[src/rtl/stack_arb_pkg.sv]
// Shared encodings for the stack arbiter: FSM states and request op codes.
package stack_arb_pkg;

    typedef enum logic [1:0] {
        ST_IDLE  = 2'd0,
        ST_ISSUE = 2'd1,
        ST_RESP  = 2'd2
    } state_e;

    localparam logic OP_PUSH = 1'b0;
    localparam logic OP_POP  = 1'b1;

endpackage

[src/rtl/rr_arbiter.sv]
// Combinational round-robin picker: first set request after last_i, wrapping at NUM_REQ.
module rr_arbiter #(
    parameter int NUM_REQ = 2,
    parameter int IDX_W   = 1
) (
    input  logic [NUM_REQ-1:0] req_i,
    input  logic [IDX_W-1:0]   last_i,
    output logic [NUM_REQ-1:0] grant_o,
    output logic [IDX_W-1:0]   grant_idx_o,
    output logic               any_o
);

    localparam int unsigned N = NUM_REQ;

    logic [IDX_W-1:0] idx;

    always_comb begin
        grant_o     = '0;
        grant_idx_o = '0;
        any_o       = 1'b0;
        idx         = '0;
        for (int unsigned k = 1; k <= N; k++) begin
            idx = IDX_W'((32'(last_i) + k) % N);
            if (!any_o && req_i[idx]) begin
                any_o       = 1'b1;
                grant_o     = '0;
                grant_o[idx] = 1'b1;
                grant_idx_o = idx;
            end
        end
    end

endmodule

[src/rtl/stack_arbiter.sv]
// Round-robin arbiter sharing one stack among NUM_REQ requesters; one operation
// in flight at a time, answered with a single-cycle tagged response.
module stack_arbiter
    import stack_arb_pkg::*;
#(
    parameter int NUM_REQ    = 2,
    parameter int ID_WIDTH   = 1,
    parameter int DATA_WIDTH = 8
) (
    input  logic                           CLK,
    input  logic                           RST,
    input  logic [NUM_REQ-1:0]             REQ_VALID,
    input  logic [NUM_REQ-1:0]             REQ_POP,
    input  logic [NUM_REQ*DATA_WIDTH-1:0]  REQ_DATA,
    output logic [NUM_REQ-1:0]             REQ_READY,
    output logic                           RSP_VALID,
    output logic [ID_WIDTH-1:0]            RSP_ID,
    output logic [DATA_WIDTH-1:0]          RSP_DATA,
    output logic                           RSP_ERR,
    output logic                           STK_PUSH,
    output logic                           STK_POP,
    output logic [DATA_WIDTH-1:0]          STK_DATA_IN,
    input  logic [DATA_WIDTH-1:0]          STK_DATA_OUT,
    input  logic                           STK_FULL,
    input  logic                           STK_EMPTY
);

    state_e                  state_q, state_d;
    logic [ID_WIDTH-1:0]     last_q, last_d;
    logic [ID_WIDTH-1:0]     id_q, id_d;
    logic                    push_q, push_d;
    logic                    pop_q, pop_d;
    logic [DATA_WIDTH-1:0]   din_q, din_d;
    logic                    rsp_valid_q, rsp_valid_d;
    logic [ID_WIDTH-1:0]     rsp_id_q, rsp_id_d;
    logic                    rsp_err_q, rsp_err_d;

    logic [NUM_REQ-1:0]      gnt;
    logic [ID_WIDTH-1:0]     gnt_idx;
    logic                    gnt_any;
    logic                    gnt_op;
    logic [DATA_WIDTH-1:0]   gnt_data;
    logic                    gnt_err;

    rr_arbiter #(
        .NUM_REQ (NUM_REQ),
        .IDX_W   (ID_WIDTH)
    ) u_rr (
        .req_i       (REQ_VALID),
        .last_i      (last_q),
        .grant_o     (gnt),
        .grant_idx_o (gnt_idx),
        .any_o       (gnt_any)
    );

    always_comb begin
        gnt_op   = REQ_POP[gnt_idx];
        gnt_data = REQ_DATA[gnt_idx*DATA_WIDTH +: DATA_WIDTH];
        gnt_err  = ((gnt_op == OP_PUSH) && STK_FULL) || ((gnt_op == OP_POP) && STK_EMPTY);
    end

    // Strobes and responses are decided one cycle ahead so every output leaves a flop.
    always_comb begin
        state_d     = state_q;
        last_d      = last_q;
        id_d        = id_q;
        push_d      = 1'b0;
        pop_d       = 1'b0;
        din_d       = '0;
        rsp_valid_d = 1'b0;
        rsp_id_d    = '0;
        rsp_err_d   = 1'b0;
        REQ_READY   = '0;
        case (state_q)
            ST_IDLE: begin
                if (gnt_any && !RST) begin
                    REQ_READY = gnt;
                    id_d      = gnt_idx;
                    last_d    = gnt_idx;
                    if (gnt_err) begin
                        state_d     = ST_RESP;
                        rsp_valid_d = 1'b1;
                        rsp_id_d    = gnt_idx;
                        rsp_err_d   = 1'b1;
                    end else begin
                        state_d = ST_ISSUE;
                        push_d  = (gnt_op == OP_PUSH);
                        pop_d   = (gnt_op == OP_POP);
                        din_d   = (gnt_op == OP_PUSH) ? gnt_data : '0;
                    end
                end
            end
            ST_ISSUE: begin
                state_d     = ST_RESP;
                rsp_valid_d = 1'b1;
                rsp_id_d    = id_q;
            end
            ST_RESP: begin
                state_d = ST_IDLE;
            end
            default: begin
                state_d = ST_IDLE;
            end
        endcase
    end

    always_ff @(posedge CLK) begin
        if (RST) begin
            state_q     <= ST_IDLE;
            last_q      <= ID_WIDTH'(NUM_REQ - 1);
            id_q        <= '0;
            push_q      <= 1'b0;
            pop_q       <= 1'b0;
            din_q       <= '0;
            rsp_valid_q <= 1'b0;
            rsp_id_q    <= '0;
            rsp_err_q   <= 1'b0;
        end else begin
            state_q     <= state_d;
            last_q      <= last_d;
            id_q        <= id_d;
            push_q      <= push_d;
            pop_q       <= pop_d;
            din_q       <= din_d;
            rsp_valid_q <= rsp_valid_d;
            rsp_id_q    <= rsp_id_d;
            rsp_err_q   <= rsp_err_d;
        end
    end

    assign STK_PUSH    = push_q;
    assign STK_POP     = pop_q;
    assign STK_DATA_IN = din_q;
    assign RSP_VALID   = rsp_valid_q;
    assign RSP_ID      = rsp_id_q;
    assign RSP_ERR     = rsp_err_q;
    // The stack's DATA_OUT already reflects the strobe in the response cycle.
    assign RSP_DATA    = (rsp_valid_q && !rsp_err_q) ? STK_DATA_OUT : '0;

endmodule

[config.mk]
export PLATFORM = asap7
export DESIGN_NAME = stack_arbiter
export DESIGN_NICKNAME = d
export VERILOG_FILES = /design/src/rtl/stack_arb_pkg.sv /design/src/rtl/rr_arbiter.sv /design/src/rtl/stack_arbiter.sv
export SDC_FILE = /design/constraint.sdc
export NUM_CORES = 1
export LEC_CHECK = 0
export ABC_AREA = 1
export BUFFER_PORTS_ARGS = -buffer_cell BUFx4_ASAP7_75t_R
export CORE_MARGIN = 1.5
export CORE_UTILIZATION = 46
export CORNER = WC
export DETAILED_ROUTE_END_ITERATION = 6
export HOLD_SLACK_MARGIN = 2.0
export PLACE_DENSITY = 0.8
export SETUP_SLACK_MARGIN = 5.0
export SYNTH_ARGS = -nofsm -noshare
export SYNTH_HDL_FRONTEND = slang
export SYNTH_SLANG_ARGS = --single-unit
export TNS_END_PERCENT = 20
[constraint.sdc]
# times in ps, capacitances in fF
create_clock -name CLK -period 420 [get_ports CLK]
set_input_delay 21 -clock CLK [delete_from_list [all_inputs] [get_ports CLK]]
set_output_delay 21 -clock CLK [all_outputs]
set_load 10 [all_outputs]
; ---- Word-level counts from Yosys, hierarchy flattened
; Index checks and enable logic that the tools add are counted.
[word_totals]
word_cells = 66
out_inout_bits = 23
reg_bits = 17
in_bits = 32
[classes]
shift = 1
muxes = 28
bitwise_logic = 3
order_cmp = 5
n_reduce_logical = 16
n_eq_ne = 2
add_sub_neg = 2
[op_table]
columns = op, n
row1 = $mux W1, 16
row2 = $shiftx A16 B5 Y8, 1
row3 = $mux W2, 6
row4 = $mux W8, 1
row5 = $logic_and A1 B1 Y1, 7
row6 = $lt A1 B2 Y1 const B, 3
row7 = $reduce_or A5 Y1, 1
row8 = $pmux W1 S2, 2
row9 = $pmux W2 S2, 1
row10 = $reduce_or A4 Y1, 1
row11 = $logic_not A1 Y1, 3
row12 = $not A1 Y1, 3
row13 = $add A1 B1 Y1 const B, 2
row14 = $demux W1 S1, 2
row15 = $eq A2 B1 Y1 const B, 1
row16 = $ge A1 B1 Y1 const B, 2
row17 = $logic_not A2 Y1, 1
row18 = $ne A2 B2 Y1 const B, 1
row19 = $reduce_and A2 Y1, 1
row20 = $reduce_or A2 Y1, 1
row21 = $logic_or A1 B1 Y1, 1

; ---- Depth between registers and ports, before layout
[depth]
depth_word = 15
mapped_depth = 9
depth_no_buf = 7

; ---- By module
; Synthesis repeated with hierarchy kept, for this count alone.
[hier_totals]
cells_unflattened = 110
area_unflattened_um2 = 13.297
[by_module_without_submodules]
columns = module, seq_area_each_um2, area_per_inst_um2, n_inst, cells_each
row1 = stack_arbiter, 4.957, 12.743, 1, 103
row2 = rr_arbiter, 0.000, 0.554, 1, 7

; ---- Least setup slack after synthesis
; No wires, ideal clock.
[synth_timing]
path_kind = register to register
from = register last_q
to = register pop_q, in the netlist STK_POP
required_time_ps = 392.0
path_slack_ps = 89.1
period_less_slack_ps = 330.9
stages_incl_launch_ff = 9
arrival_time_ps = 302.9
setup_ps = 28.0
path_buffers = 2
path_cell_list = DFFHQNx1 OAI21x1 BUFx6f NAND2x2 AOI21x1 OAI21x1 BUFx12f INVx8 AND2x4
[synth_via]
elab_chain_len = 13
elab_cells_between_ends = 21
classes_between = 2 x add/sub / 10 x mux / 2 x bitwise / 7 x reduce/logical
[synth_rtl]
columns = element, line_no
row1 = start: declaration, stack_arbiter.sv:29  ; logic [ID_WIDTH-1:0] last_q, last_d;
row2 = start signal: assignment, stack_arbiter.sv:110  ; last_q <= ID_WIDTH'(NUM_REQ - 1);
row3 = start signal: assignment, stack_arbiter.sv:120  ; last_q <= last_d;
row4 = $add A1 B1 Y1, rr_arbiter.sv:23  ; idx = IDX_W'((32'(last_i) + k) % N);
row5 = $mux W1 (not written as such) (2 in a row), rr_arbiter.sv:24  ; if (!any_o && req_i[idx]) begin
row6 = $mux W1, rr_arbiter.sv:24
row7 = $logic_not A1 Y1, rr_arbiter.sv:24
row8 = $logic_and A1 B1 Y1, rr_arbiter.sv:24
row9 = $mux W1, rr_arbiter.sv:24
row10 = $mux W1 (not written as such) (2 in a row), stack_arbiter.sv:57  ; gnt_op = REQ_POP[gnt_idx];
row11 = $not A1 Y1, --
row12 = $logic_and A1 B1 Y1, stack_arbiter.sv:59  ; gnt_err = ((gnt_op == OP_PUSH) && STK_FULL) || ((gnt_op == OP_POP) && STK_EMPTY);
row13 = $logic_or A1 B1 Y1, stack_arbiter.sv:59
row14 = $reduce_or A4 Y1 (no line), --
row15 = end signal: assignment, stack_arbiter.sv:123  ; pop_q <= pop_d;
row16 = end: declaration, stack_arbiter.sv:32  ; logic pop_q, pop_d;
; Several ways; a longest one is shown, not always the timed one. The select of a mux whose other input is x is not followed.
; A chain may end at the register's enable or synchronous reset.

; ---- Final worst setup path
[layout_timing]
from = register state_q[0]
to = output port REQ_READY[0]
[layout_via]
elab_chain_len = 2
[layout_rtl]
columns = element, line_no
row1 = start: declaration, stack_arbiter.sv:28  ; state_e state_q, state_d;
row2 = start signal: assignment, stack_arbiter.sv:119  ; state_q <= state_d;
row3 = $logic_not A2 Y1, stack_arbiter.sv:74  ; case (state_q)
row4 = $mux W2, stack_arbiter.sv:74
row5 = end: declaration, stack_arbiter.sv:15  ; output logic [NUM_REQ-1:0] REQ_READY,
; No other way between the ends.

==> results.sh <==
export IMPL_outcome="finished clean"
export IMPL_core_area_sq_um=28.0
export IMPL_p_leak_uw=0.298
export IMPL_slowest_stage="DFFHQNx1"
export IMPL_via_per_inst=5.11
export IMPL_start_kind="flip-flop"
export IMPL_synth_top_area_share_pct=35.6
export IMPL_setup_viol=0
export IMPL_grt_ovfl_total=0
export IMPL_areaGrowthSynthToFinish_pct=49.4
export IMPL_synth_area_sq_um=13.9
export IMPL_synth_comb_area_leader="simple AND/OR/NAND/NOR gates"
export IMPL_synth_xor_area_share_pct=0
export IMPL_first_pass_iters=2
export IMPL_die_w_microns=8.50
export IMPL_synthArstFlopShare_pct=0
export IMPL_grt_usage_pct=5.58
export IMPL_placedCellCount=199
export IMPL_rows=19
export IMPL_finalCriticalPeriod_ps=398
export IMPL_wire_per_inst_microns=1.45
export IMPL_pin_count=55
export IMPL_clockBufferDepth=2
export IMPL_relSlewSlack_pct=66.4
export IMPL_fin_worst_skew_ps=3.09
export IMPL_synth_fa_ha_area_share_pct=0
export IMPL_arrival_ps=377
export IMPL_period_share_pct=94.8
export IMPL_synth_seq_area_share_pct=35.6
export IMPL_grt_max_degree=11
export IMPL_wl_m3_microns=140
export IMPL_max_cap_violations=0
export IMPL_yosysWarnings=1
export IMPL_power_density_mw_per_mm2=4710
export IMPL_slew_violations=0
export IMPL_numCtsBuffers=3
export IMPL_cp_cell_sequence="AND2x2 > AND2x2 > OA211x2 > BUFx4"
export IMPL_vdd_drop_max_uv=3280
export IMPL_regToRegStartpoint="last_q$_SDFFE_PP1P_"
export IMPL_worstMarginPinSlew_ps=107
export IMPL_ctsResizeCount=0
export IMPL_worst_setup_path_end_kind="output pin"
export IMPL_nets=205
export IMPL_top_layer_used="M5"
export IMPL_clkSinkCount=17
export IMPL_yosys_area_top_type="DFFHQNx1"
export IMPL_min_from="REQ_DATA[13]"
export IMPL_drt_wl_total_microns=305
export IMPL_hold_slack_ps=2.31
export IMPL_postRouteAntennaNets=0
export IMPL_crit_type="reg2out"
export IMPL_syn_num_nets=142
export IMPL_netlist_top_cells_area="DFFHQNx1 36%, AOI21x1 13%, NOR3x1 9.2%"
export IMPL_crit_path_frequent_cell="AND2x2"
export IMPL_die_area_sq_um=72.3
export IMPL_gp_congestion=0.493
export IMPL_max_stage_delay_ps=107
export IMPL_final_cells=210
export IMPL_placed_area_sq_um=20.0
export IMPL_cp_max_fo=5
export IMPL_fmax_ghz=2.51
export IMPL_r2r_slack_ps=38
export IMPL_synth_common_cells="21 x INVx1, 17 x DFFHQNx1, 15 x AOI21x1"
export IMPL_layout_drive_gt1_share_pct=51.2
export IMPL_rr_worst_depth=8
export IMPL_grt_pass1_vias=1080
export IMPL_hold_depth=3
export IMPL_cts_root_buf="BUFx2"
export IMPL_synthSimpleGateAreaFrac_pct=29.9
export IMPL_vias=1074
export IMPL_drt_iter0_markers=14
export IMPL_stdcell_area_sq_um=20.8
export IMPL_grt_pass1_wl_microns=503
export IMPL_netlist_cell_type_count=20
export IMPL_drc=0
export IMPL_avgSynthCellArea_sq_um=0.127
export IMPL_clk_latency_ps=64
export IMPL_initial_core_util_pct=49.8
export IMPL_cts_htree_levels=1
export IMPL_dp_hpwl_microns=273
export IMPL_hold_path_end="STK_DATA_IN[5]$_SDFF_PP0_"
export IMPL_synth_most_common_cell="INVx1"
export IMPL_antenna_cells=0
export IMPL_r2r_end="STK_POP$_SDFF_PP0_"
export IMPL_m4WireLength_microns=25
export IMPL_rsz0062_at_grt="false"
export IMPL_synth_compound_area_share_pct=20.6
export IMPL_finalHoldViolations=0
export IMPL_die_y_microns=8.50
export IMPL_worstHoldPathType="in2reg"
export IMPL_drt_m2_wl_microns=119
export IMPL_worstPathRequired_ps=399
export IMPL_cts_tree="built"
export IMPL_synth_ff_type="DFFHQNx1"
export IMPL_synth_seq_cells=17
export IMPL_tns_ps=0
export IMPL_clk_pin_slew_ps=48
export IMPL_io_buffers=54
export IMPL_synthCells=110
## state kept, by name (all words and copies together), names as in the netlist
register / cells
STK_DATA_IN: 8
state_q: 2
id_q: 1
STK_PUSH: 1
RSP_ID: 1
last_q: 1
RSP_ERR: 1
RSP_VALID: 1
STK_POP: 1
## worst max path at each step
stage	startpoint	to	cells past startpoint
finish	state_q[0]$_SDFFE_PP0P_	REQ_READY[0]	4
global route	state_q[0]$_SDFFE_PP0P_	REQ_READY[0]	4
CTS	last_q$_SDFFE_PP1P_	REQ_READY[1]	4
detailed placement	last_q$_SDFFE_PP1P_	STK_POP$_SDFF_PP0_	7
global placement	last_q$_SDFFE_PP1P_	STK_POP$_SDFF_PP0_	7
floorplan	last_q$_SDFFE_PP1P_	STK_POP$_SDFF_PP0_	8
## per-stage QoR
step                setup WS [ps]  total power [uW]  util [%]
finish                       22.0              97.9      74.4
global route                 11.0               101      74.4
CTS                          12.0              97.1      72.5
detailed placement           33.9              79.7      71.5
global placement             40.1              79.3      71.5
floorplan                    89.1              69.1         -
## power by group
part,switching [uW],internal (uW)
clock,11.6,7.55
sequential,1.36,40.3
combinational,21.1,15.6
## worst max-delay path: cells and delay by family, from the launching register on
| kind | cells | cell delay (ps) |
|---|---|---|
| AO/OA/AOI/OAI | 1 | 59 |
| buffers and inverters | 1 | 57 |
| flip-flops | 1 | 107 |
| AND/OR/NAND/NOR | 2 | 88 |
## metal layers
| metal | vias to the layer above | track usage [%] |
|---|---|---|
| M7 | - | 0 |
| M6 | 0 | 0 |
| M2 | 516 | 11.6 |
| M5 | 0 | 3.40 |
| M1 | 469 | - |
| M4 | 24 | 1.82 |
| M3 | 65 | 10.6 |
## cell usage in the layout, fill, tap and decap left out, types with 4 or more instances in the layout
| cell type | count |
|---|---|
| DFFHQNx1 | 17 |
| AOI21x1 | 15 |
| AND2x2 | 11 |
| INVx1 | 21 |
| NOR3x1 | 8 |
| NOR2x1 | 4 |
| BUFx2 | 12 |
| BUFx4 | 54 |
| AND3x1 | 9 |
| OAI21x1 | 6 |
## area by class of cell
cell class / instances / area [sq um]
clock buffer: 4 / 0.292
fill: 156 / 7.17
inverter: 24 / 1.22
multi-input combinational: 64 / 7.04
sequential: 17 / 4.96
tap: 38 / 1.11
timing repair buffer: 63 / 6.18
## kinds of logic after synthesis
logic type / after synthesis
AND/OR/NAND/NOR: 39
buffers and inverters: 29
AO/OA/AOI/OAI: 25
flip-flops: 17
## what timing repair did
item / 4_1_cts / 5_1_grt
hold endpoints to repair: 0 / 6
setup endpoints to repair: 0 / 1
hold buffers: 0 / 6
setup buffers: 0 / 1
Power figures use the tool's default switching activity.
